### src/rtl/bist16_ctrl.sv
// BIST controller for 16-bit bitwise datapath units: issues LFSR operand pairs,
// compacts the DUT response into a MISR signature and flags pass against a golden value.
module bist16_ctrl #(
  parameter int          NUM_VECTORS = 64,
  parameter int          DUT_LAT     = 0,
  parameter logic [15:0] SEED_A      = 16'hACE1,
  parameter logic [15:0] SEED_B      = 16'h1D0F,
  parameter logic [15:0] GOLDEN_SIG  = 16'h0000
) (
  input  logic        clk,
  input  logic        rst_n,
  input  logic        start,
  input  logic [15:0] dut_y,
  output logic [15:0] pat_a,
  output logic [15:0] pat_b,
  output logic        busy,
  output logic        done,
  output logic        pass,
  output logic [15:0] signature
);

  localparam logic [1:0] IDLE  = 2'd0;
  localparam logic [1:0] RUN   = 2'd1;
  localparam logic [1:0] FLUSH = 2'd2;
  localparam logic [1:0] DONE  = 2'd3;

  localparam logic [15:0] LAST_VEC   = 16'(NUM_VECTORS - 1);
  localparam logic [1:0]  LAST_FLUSH = 2'(DUT_LAT - 1);

  logic [1:0]  state;
  logic [15:0] count;
  logic [1:0]  flush_cnt;
  logic        reload;
  logic        run_last;
  logic        flush_last;
  logic        capture;
  logic [15:0] sig_d;

  function automatic logic [15:0] lfsr_next(input logic [15:0] q);
    return {q[14:0], q[15] ^ q[13] ^ q[12] ^ q[10]};
  endfunction

  function automatic logic [15:0] misr_next(input logic [15:0] sig, input logic [15:0] y);
    return {sig[14:0], sig[15] ^ sig[13] ^ sig[12] ^ sig[10]} ^ y;
  endfunction

  assign reload     = start && ((state == IDLE) || (state == DONE));
  assign run_last   = (state == RUN) && (count == LAST_VEC);
  assign flush_last = (state == FLUSH) && (flush_cnt == LAST_FLUSH);
  assign sig_d      = capture ? misr_next(signature, dut_y) : signature;
  assign busy       = (state == RUN) || (state == FLUSH);
  assign done       = (state == DONE);

  // Valid pipe: tracks which result slots carry a real vector DUT_LAT cycles after issue
  generate
    if (DUT_LAT == 0) begin : g_lat0
      assign capture = (state == RUN);
    end else begin : g_latn
      logic [DUT_LAT-1:0] vld_p;

      always_ff @(posedge clk or negedge rst_n) begin
        if (!rst_n) begin
          vld_p <= '0;
        end else if (reload) begin
          vld_p <= '0;
        end else begin
          vld_p[0] <= (state == RUN);
          for (int i = 1; i < DUT_LAT; i++) begin
            vld_p[i] <= vld_p[i-1];
          end
        end
      end

      assign capture = vld_p[DUT_LAT-1];
    end
  endgenerate

  // Control, pattern generators and signature register
  always_ff @(posedge clk or negedge rst_n) begin
    if (!rst_n) begin
      state     <= IDLE;
      pat_a     <= SEED_A;
      pat_b     <= SEED_B;
      signature <= '0;
      count     <= '0;
      flush_cnt <= '0;
      pass      <= 1'b0;
    end else if (reload) begin
      state     <= RUN;
      pat_a     <= SEED_A;
      pat_b     <= SEED_B;
      signature <= '0;
      count     <= '0;
      flush_cnt <= '0;
      pass      <= 1'b0;
    end else begin
      signature <= sig_d;
      case (state)
        RUN: begin
          pat_a <= lfsr_next(pat_a);
          pat_b <= lfsr_next(pat_b);
          count <= count + 16'd1;
          if (run_last) begin
            if (DUT_LAT == 0) begin
              state <= DONE;
              pass  <= (sig_d == GOLDEN_SIG);
            end else begin
              state <= FLUSH;
            end
          end
        end
        FLUSH: begin
          flush_cnt <= flush_cnt + 2'd1;
          if (flush_last) begin
            state <= DONE;
            pass  <= (sig_d == GOLDEN_SIG);
          end
        end
        default: ;
      endcase
    end
  end

endmodule

### config.mk
export PLATFORM = asap7
export DESIGN_NAME = bist16_ctrl
export DESIGN_NICKNAME = d
export VERILOG_FILES = /design/src/rtl/bist16_ctrl.sv
export SDC_FILE = /design/constraint.sdc
export NUM_CORES = 1
export LEC_CHECK = 0
export BUFFER_PORTS_ARGS = -buffer_cell BUFx2_ASAP7_75t_R
export CORE_MARGIN = 2
export CORE_UTILIZATION = 40
export CORNER = BC
export CTS_BUF_LIST = BUFx2_ASAP7_75t_R BUFx4_ASAP7_75t_R BUFx8_ASAP7_75t_R
export DETAILED_ROUTE_END_ITERATION = 16
export RECOVER_POWER = 25
export SYNTH_ARGS = -nofsm -noshare
export SYNTH_HDL_FRONTEND = slang
export SYNTH_SLANG_ARGS = --single-unit
### constraint.sdc
# times in ps, capacitances in fF
create_clock -name clk -period 320 [get_ports clk]
set_input_delay 48 -clock clk [delete_from_list [all_inputs] [get_ports clk]]
set_output_delay 48 -clock clk [all_outputs]
set_load 2 [all_outputs]
==> results.cfg, run 1 <==
[drt]
viasPerCell = 6.41
drcViolationCount = 0
drtAntennaViolNets = 0
dr_wl_m4_um = 93
first_pass_iters = 3
routed_wl_mm = 1.23
drt_iter0_drc = 120
m2_length_um = 489
drt-wirelength-per-cell_um = 1.94
dr_wl_m3_um = 589
vias = 4059

[logic_synthesis]
yosysTopAreaCell = DFFASRHQNx1
netlist.area_leader.share_pct = 47.1
syn-cell-area_um2 = 55.5
yosys_warnings = 1
syn_inst = 407
synth_area_per_cell_um2 = 0.136
synth_seq_cells = 69
ys_seq_area_share_pct = 47.1
yosysUniqueCellTypes = 29
synthTopCellsByArea = DFFASRHQNx1 (47%), AO21x1 (11%), INVx1 (5.8%), AND3x1 (4.6%), OA211x2 (4.4%)

[floorplan]
rows = 43
die_x_um = 15.8
placeableCoreArea_um2 = 136
die_area_um2 = 249
start_util_pct = 40.8
boundaryPins = 70
dieHeight_um = 15.8

[sta]
rsz0062_at_grt = no
setup_tns_ps = 0
period_needed_ps = 292
worst_pin_slew_ps = 259
maxSlewHeadroom_pct = 19.0
setup_violations = 0
slew_viol_final = 0
whs_ps = 18.8
max_freq_mhz = 3420
fin_worst_skew_ps = 3.07
final-hold-violation-count = 0
min_period_over_period_pct = 91.3

[clock_network]
cts_resized = 0
cts_buffers = 9
post-cts-setup-buffers = 0
htree_levels = 3
cts_tree = built
clk_pin_slew_ps = 17
root_buffer = BUFx4
clock-sinks = 69
clkLatencyLatePin_ps = 47
cts_buffer_depth = 2
cts_hold_buf = 0

[critical_path]
cp.arrival_ps = 244
crit_slowest_cell = DFFASRHQNx1
crit_path_end_kind = primary output
critPathMaxFanout = 52
worstPathRequired_ps = 272
crit_type = register to primary output
crit_path_start_kind = register
critical_path.cell_chain = INVx1, AND2x2, BUFx6f, OR2x2, BUFx2
max_stage_delay_ps = 55

[layout]
drive_above_1_share_pct = 30.3
syn2layout_area_growth_pct = 20.5
final_common_cell = INVx1
antenna_cells = 0
finalNetCount = 561
final_cell_mix = INVx1 (73), BUFx2 (72), DFFASRHQNx1 (69), TIEHIx1 (69), AO21x1 (67)

[placed_design]
gp_congestion = 0.539
hpwl_um = 858
port_buffers = 69

[pwr]
power.leakage_nw = 34.9
seq_power_share_pct = 33.1
p_sw_mw = 0.686
power_frac_comb_pct = 54.7
swShare_pct = 36.9
p_clk_share_pct = 12.2
p_total_mw = 1.86
ir_drop_mv = 7.52
power.density_nw_per_um2 = 27800
power.internal_mw = 1.17

[min_path]
min_path_type = primary input to register

[grt]
grt_first_pass_wirelength_mm = 1.92
grt_usage_pct = 5.99
grt_max_degree = 70
grt-ovfl-total = 0
grt_pass1_vias = 3691

[flow_run]
cap_violations = 0

[outcome]
outcome = finished clean
-- per-stage QoR --
| step | setup WS, ps | utilization, % | area (um^2) | instances |
|---|---|---|---|---|
| 3_3_place_gp | 56.9 | 48.0 | 65.3 | 617 |
| 2_1_floorplan | 63.7 | - | 58.5 | 475 |
| 3_5_place_dp | 55.7 | 48.0 | 65.3 | 617 |
| 6_report | 27.8 | 49.2 | 66.9 | 633 |
| 4_1_cts | 32.1 | 49.2 | 67.0 | 633 |
| 5_1_grt | 16.1 | 49.2 | 66.9 | 633 |
-- state kept, by name, indices dropped and copies added (netlist names) --
register   flops
flush_cnt      2
count         16
pass           1
pat_a         16
pat_b         16
signature     16
state          2
-- critical path: cells and delay by family (launching register included) --
kind | cells | cell delay (ps)
buffers and inverters | 3 | 79
flip-flops | 1 | 55
AND/OR/NAND/NOR | 2 | 50
-- layer usage --
layer / share of wire [%] / up-vias / GRT usage [%]
M7: 0 / - / 0
M6: 0 / 0 / 0
M5: 4.6 / 0 / 2.39
M4: 7.6 / 57 / 1.81
M3: 48 / 214 / 11.4
M2: 40 / 2245 / 13.8
M1: - / 1543 / -
-- cell usage after synthesis --
cell type	n
BUFx3	1
OA211x2	21
NOR2x1	11
XOR2x2	10
AND2x2	10
BUFx2	22
NAND2x1	19
DFFASRHQNx1	69
OR2x2	5
NOR3x1	2
MAJx2	1
OA22x2	1
AND3x1	29
AO21x1	67
OR4x1	1
OR4x2	2
OAI22x1	3
OR5x1	3
AOI21x1	1
OR3x1	22
TIEHIx1	1
INVx1	73
AOI22x1	1
OR3x4	2
OA21x2	5
AND4x1	7
AO21x2	1
OAI21x1	4
XNOR2x2	13
-- power by group through the flow --
stage                     Clock, mW  Sequential, mW  Combinational, mW
after global routing          0.241           0.625               1.07
final                         0.227           0.616               1.02
after detailed placement          0           0.624               1.02
after floorplan                   0           0.612              0.808
after CTS                     0.230           0.615               1.03
after global placement            0           0.622               1.02
-- logic make-up (layout without fill, tap and decap cells) --
group | count (synthesis) | after routing | share of synthesized area [%]
xor gates and xnor gates | 23 | 23 | 6.64
adders and majority gates | 1 | 1 | 0.236
other | 1 | 69 | 0.0788
AOI/OAI and AO/OA | 104 | 104 | 18.4
and+or+nand+nor | 113 | 113 | 18.7
buffers and inverters | 96 | 168 | 8.80
DFF | 69 | 69 | 47.1
-- layout make-up --
type	count	area (um^2)
Tap cell	86	2.51
Tie cell	69	3.02
Sequential cell	69	26.2
Multi-Input combinational cell	241	24.4
Timing Repair Buffer	79	5.95
Fill cell	788	69.1
Clock inverter	3	0.233
Clock buffer	13	1.41
Inverter	73	3.19
-- worst paths after layout --
kind | from | end | slack [ps] | cells past startpoint
setup / recovery | state[0] | busy | 28 | 5
hold / removal | start | state[1] | 19 | 3
setup reg to reg | count[0] | count[15] | 49 | 6
hold reg to reg | state[0] | state[0] | 46 | 1
max in group asynchronous | rst_n | pat_a[6] | 160 | 2
min in group asynchronous | rst_n | pat_b[7] | 59 | 2
No activity file was read; power rests on OpenSTA's default activity.
==> inputs of run 2 (changes only) <==
Settings changed: CELL_PAD_IN_SITES_DETAIL_PLACEMENT set to 0, CELL_PAD_IN_SITES_GLOBAL_PLACEMENT set to 1, PLACE_DENSITY_LB_ADDON set to 0.1.
==> results.cfg, run 2 (synthesis results as in run 1) <==
[critical_path]
ff2ff_setup_slack_ps = 50
crit_type = register to primary output
crit_path_start_kind = register
worstPathRequired_ps = 272
cp.arrival_ps = 241
crit_slowest_cell = DFFASRHQNx1
r2r-start = count[2]
max_stage_delay_ps = 66
r2r_cells = 6
critical_path.cell_chain = AND2x2, BUFx3, OR2x2, BUFx2
crit_path_end_kind = primary output
crit_start = state[1]
r2r-end = count[15]
critPathMaxFanout = 52

[pwr]
p_clk_share_pct = 12.3
swShare_pct = 36.6
power.leakage_nw = 34.7
power_frac_comb_pct = 54.5
p_sw_mw = 0.681
ir_drop_mv = 7.53
power.density_nw_per_um2 = 27800
p_total_mw = 1.86
seq_power_share_pct = 33.3
power.internal_mw = 1.18

[placed_design]
place_inst = 617
place_area_um2 = 65.3
gp_congestion = 0.532
hpwl_um = 884
port_buffers = 69

[clock_network]
post-cts-setup-buffers = 0
htree_levels = 3
cts_hold_buf = 0
clkLatencyLatePin_ps = 47
root_buffer = BUFx4
cts_resized = 0
cts_tree = built
cts_buffers = 9
clk_pin_slew_ps = 16
clock-sinks = 69
cts_buffer_depth = 2

[layout]
finalNetCount = 561
finalInstanceArea_um2 = 66.8
antenna_cells = 0
final_common_cell = INVx1
fin_cells = 631
fillers = 759
drive_above_1_share_pct = 30.1
final_core_util_pct = 49.1
final_cell_mix = INVx1 (73), BUFx2 (71), DFFASRHQNx1 (69), TIEHIx1 (69), AO21x1 (67)
syn2layout_area_growth_pct = 20.3

[floorplan]
dieHeight_um = 15.8
placeableCoreArea_um2 = 136
rows = 43
die_x_um = 15.8
boundaryPins = 70
start_util_pct = 40.8
die_area_um2 = 249

[drt]
routed_wl_mm = 1.29
dr_wl_m3_um = 586
drt_iter0_drc = 118
first_pass_iters = 2
drt-wirelength-per-cell_um = 2.04
top_layer_used = M5
drtAntennaViolNets = 0
m2_length_um = 554
vias = 4124
viasPerCell = 6.54
drcViolationCount = 0
dr_wl_m4_um = 99

[sta]
maxSlewHeadroom_pct = 45.9
max_freq_mhz = 3460
fin_worst_skew_ps = 3.16
period_needed_ps = 289
rsz0062_at_grt = no
slew_viol_final = 0
final-hold-violation-count = 0
worst_pin_slew_ps = 173
setup_violations = 0
min_period_over_period_pct = 90.4
setup_tns_ps = 0

[outcome]
outcome = finished clean

[min_path]
min_path_type = primary input to register
hold-path-cell-count = 3
hold_end = state[1]
min_from = start

[grt]
grt_max_degree = 53
grt_first_pass_wirelength_mm = 2.03
grt_pass1_vias = 3821
grt_usage_pct = 6.38
grt-ovfl-total = 0

[flow_run]
cap_violations = 0
run 2: final cells by class:
class / count / area (um^2) / area share (%)
clock inverters: 1 / 0.0729 / 0.109
repair buffers: 79 / 5.89 / 8.82
tie cells: 69 / 3.02 / 4.52
inverters: 73 / 3.19 / 4.78
multi-input cells: 241 / 24.4 / 36.6
flip-flops and latches: 69 / 26.2 / 39.2
well taps: 86 / 2.51 / 3.75
clock buffers: 13 / 1.52 / 2.27
run 2: per-layer routing:
layer	vias to the layer above	global-route usage [%]
M4	50	2.09
M2	2331	15.0
M1	1541	-
M3	202	12.1
M7	-	0
M6	0	0
M5	0	2.08
run 2: worst max-delay path by stage:
stage,end,slack [ps],depth (start not counted)
final,busy,31,4
after global routing,busy,23,5
after CTS,busy,31,5
after detailed placement,count[15],55,6
after global placement,count[15],58,6
after floorplan,count[15],64,6
run 2: power groups by stage:
stage	registers [mW]	clock network (mW)	logic [mW]
after detailed placement	0.628	0	1.02
after global routing	0.629	0.240	1.07
after floorplan	0.612	0	0.808
final	0.619	0.228	1.01
after global placement	0.627	0	1.02
after CTS	0.620	0.229	1.02
run 2: through the flow:
stage | hold WS (ps) | worst slack (ps)
after floorplan | 22.2 | 63.7
after global placement | 49.2 | 57.9
after detailed placement | 50.1 | 55.1
after CTS | 20.3 | 30.8
after global routing | 20.0 | 22.6
final | 21.4 | 30.8
run 2: critical path: cells and delay by family, from the launching register on:
| kind | cells | cell delay (ps) |
|---|---|---|
| buf+inv | 2 | 64 |
| flops | 1 | 66 |
| simple gates | 2 | 60 |
==> inputs of run 3 (changes only) <==
Settings changed: REMOVE_ABC_BUFFERS set to 1.
==> results.cfg, run 3 (synthesis results as in run 1) <==
[sta]
setup_tns_ps = 0
max_freq_mhz = 3460
maxSlewHeadroom_pct = 45.0
setup_violations = 0
min_period_over_period_pct = 90.3
slew_viol_final = 0
whs_ps = 20.1
worst_pin_slew_ps = 176
fin_worst_skew_ps = 2.80
period_needed_ps = 289
final-hold-violation-count = 0
rsz0062_at_grt = no

[floorplan]
dieHeight_um = 15.8
rows = 43
die_area_um2 = 249
placeableCoreArea_um2 = 136
die_x_um = 15.8
boundaryPins = 70
start_util_pct = 40.8

[clock_network]
clk_pin_slew_ps = 15
cts_buffer_depth = 2
cts_tree = built
cts_buffers = 9
clock-sinks = 69
root_buffer = BUFx4
htree_levels = 3
clkLatencyLatePin_ps = 46

[critical_path]
critPathMaxFanout = 32
crit_family = buffers and inverters
critical_path.cell_chain = INVx1, AND2x4, BUFx3, OR2x2, BUFx2
crit_path_end_kind = primary output
worstPathRequired_ps = 272
r2r_cells = 6
cp_num_buf_inv = 3
max_stage_delay_ps = 65
crit_type = register to primary output
crit_cells = 5
cp.arrival_ps = 241
crit_path_start_kind = register
crit_slowest_cell = DFFASRHQNx1

[pwr]
power.leakage_nw = 35.0
p_clk_share_pct = 12.2
power_frac_comb_pct = 54.5
power.density_nw_per_um2 = 27700
swShare_pct = 36.2
p_total_mw = 1.85
p_sw_mw = 0.672
ir_drop_mv = 5.32
power.internal_mw = 1.18
seq_power_share_pct = 33.3

[grt]
grt_pass1_vias = 3738
grt_usage_pct = 6.09
grt_max_degree = 46
grt-ovfl-total = 0
grt_first_pass_wirelength_mm = 1.93

[drt]
first_pass_iters = 3
drcViolationCount = 0
drtAntennaViolNets = 0
viasPerCell = 6.36
routed_wl_mm = 1.22
drt_iter0_drc = 98
drt-wirelength-per-cell_um = 1.92
vias = 4024

[layout]
fillers = 777
drive_above_1_share_pct = 30.3
final_common_cell = INVx1
finalInstanceArea_um2 = 67.0
antenna_cells = 0
final_cell_mix = INVx1 (73), BUFx2 (72), DFFASRHQNx1 (69), TIEHIx1 (69), AO21x1 (67)
final_core_util_pct = 49.2
syn2layout_area_growth_pct = 20.7
finalNetCount = 562

[flow_run]
cap_violations = 0

[placed_design]
port_buffers = 69
place_area_um2 = 65.4
hpwl_um = 883
gp_congestion = 0.526

[min_path]
hold-path-cell-count = 3
min_path_type = primary input to register

[outcome]
outcome = finished clean
## run 3: cell types whose count changed in the layout (fill, tap and decap cells not counted), sizes merged
| cell | before | now |
|---|---|---|
| BUF | 92 | 94 |
## run 3: power groups by stage
stage               Clock, mW  Combinational (mW)  Sequential [mW]
floorplan                   0               0.785            0.620
CTS                     0.231                1.02            0.618
detailed placement          0                1.02            0.627
global route            0.241                1.07            0.627
global placement            0                1.02            0.626
finish                  0.227                1.01            0.617
## run 3: worst paths after layout
| kind | from | end | slack, ps |
|---|---|---|---|
| min | start | state[1] | 20 |
| min in group asynchronous | rst_n | pat_b[14] | 29 |
| max in group asynchronous | rst_n | signature[8] | 198 |
| max | state[0] | busy | 31 |
| min reg2reg | pat_b[4] | pat_b[5] | 49 |
| max reg2reg | count[2] | count[15] | 50 |
## run 3: worst min-delay path: stages
cell and delay, ps:
BUFx2 14, AOI22x1 10, AOI21x1 7
## run 3: what timing repair did
action,in CTS,in global routing
hold buffers,0,0
setup buffers,0,0
endpoints found under the setup margin,0,1
resized for setup,0,1
## run 3: layer usage
metal | vias to the layer above | wire (um) | GRT usage, %
M5 | 0 | 43 | 2.30
M2 | 2255 | 501 | 13.5
M4 | 51 | 84 | 2.11
M7 | - | 0 | 0
M6 | 0 | 0 | 0
M3 | 174 | 588 | 12.0
M1 | 1544 | - | -
## run 3: layout make-up
type	instances	area, um^2	share of cell area (%)
clock buffer	14	1.59	2.37
timing repair buffer	80	5.98	8.92
clock inverter	1	0.0583	0.0871
multi-input combinational	241	24.5	36.6
inverter	73	3.19	4.77
sequential	69	26.2	39.0
tie	69	3.02	4.50
tap	86	2.51	3.74
## run 3: through the flow
stage	instances	setup slack [ps]
global placement	618	56.1
finish	633	31.1
global route	633	20.5
floorplan	452	-110
detailed placement	618	54.9
CTS	633	11.4
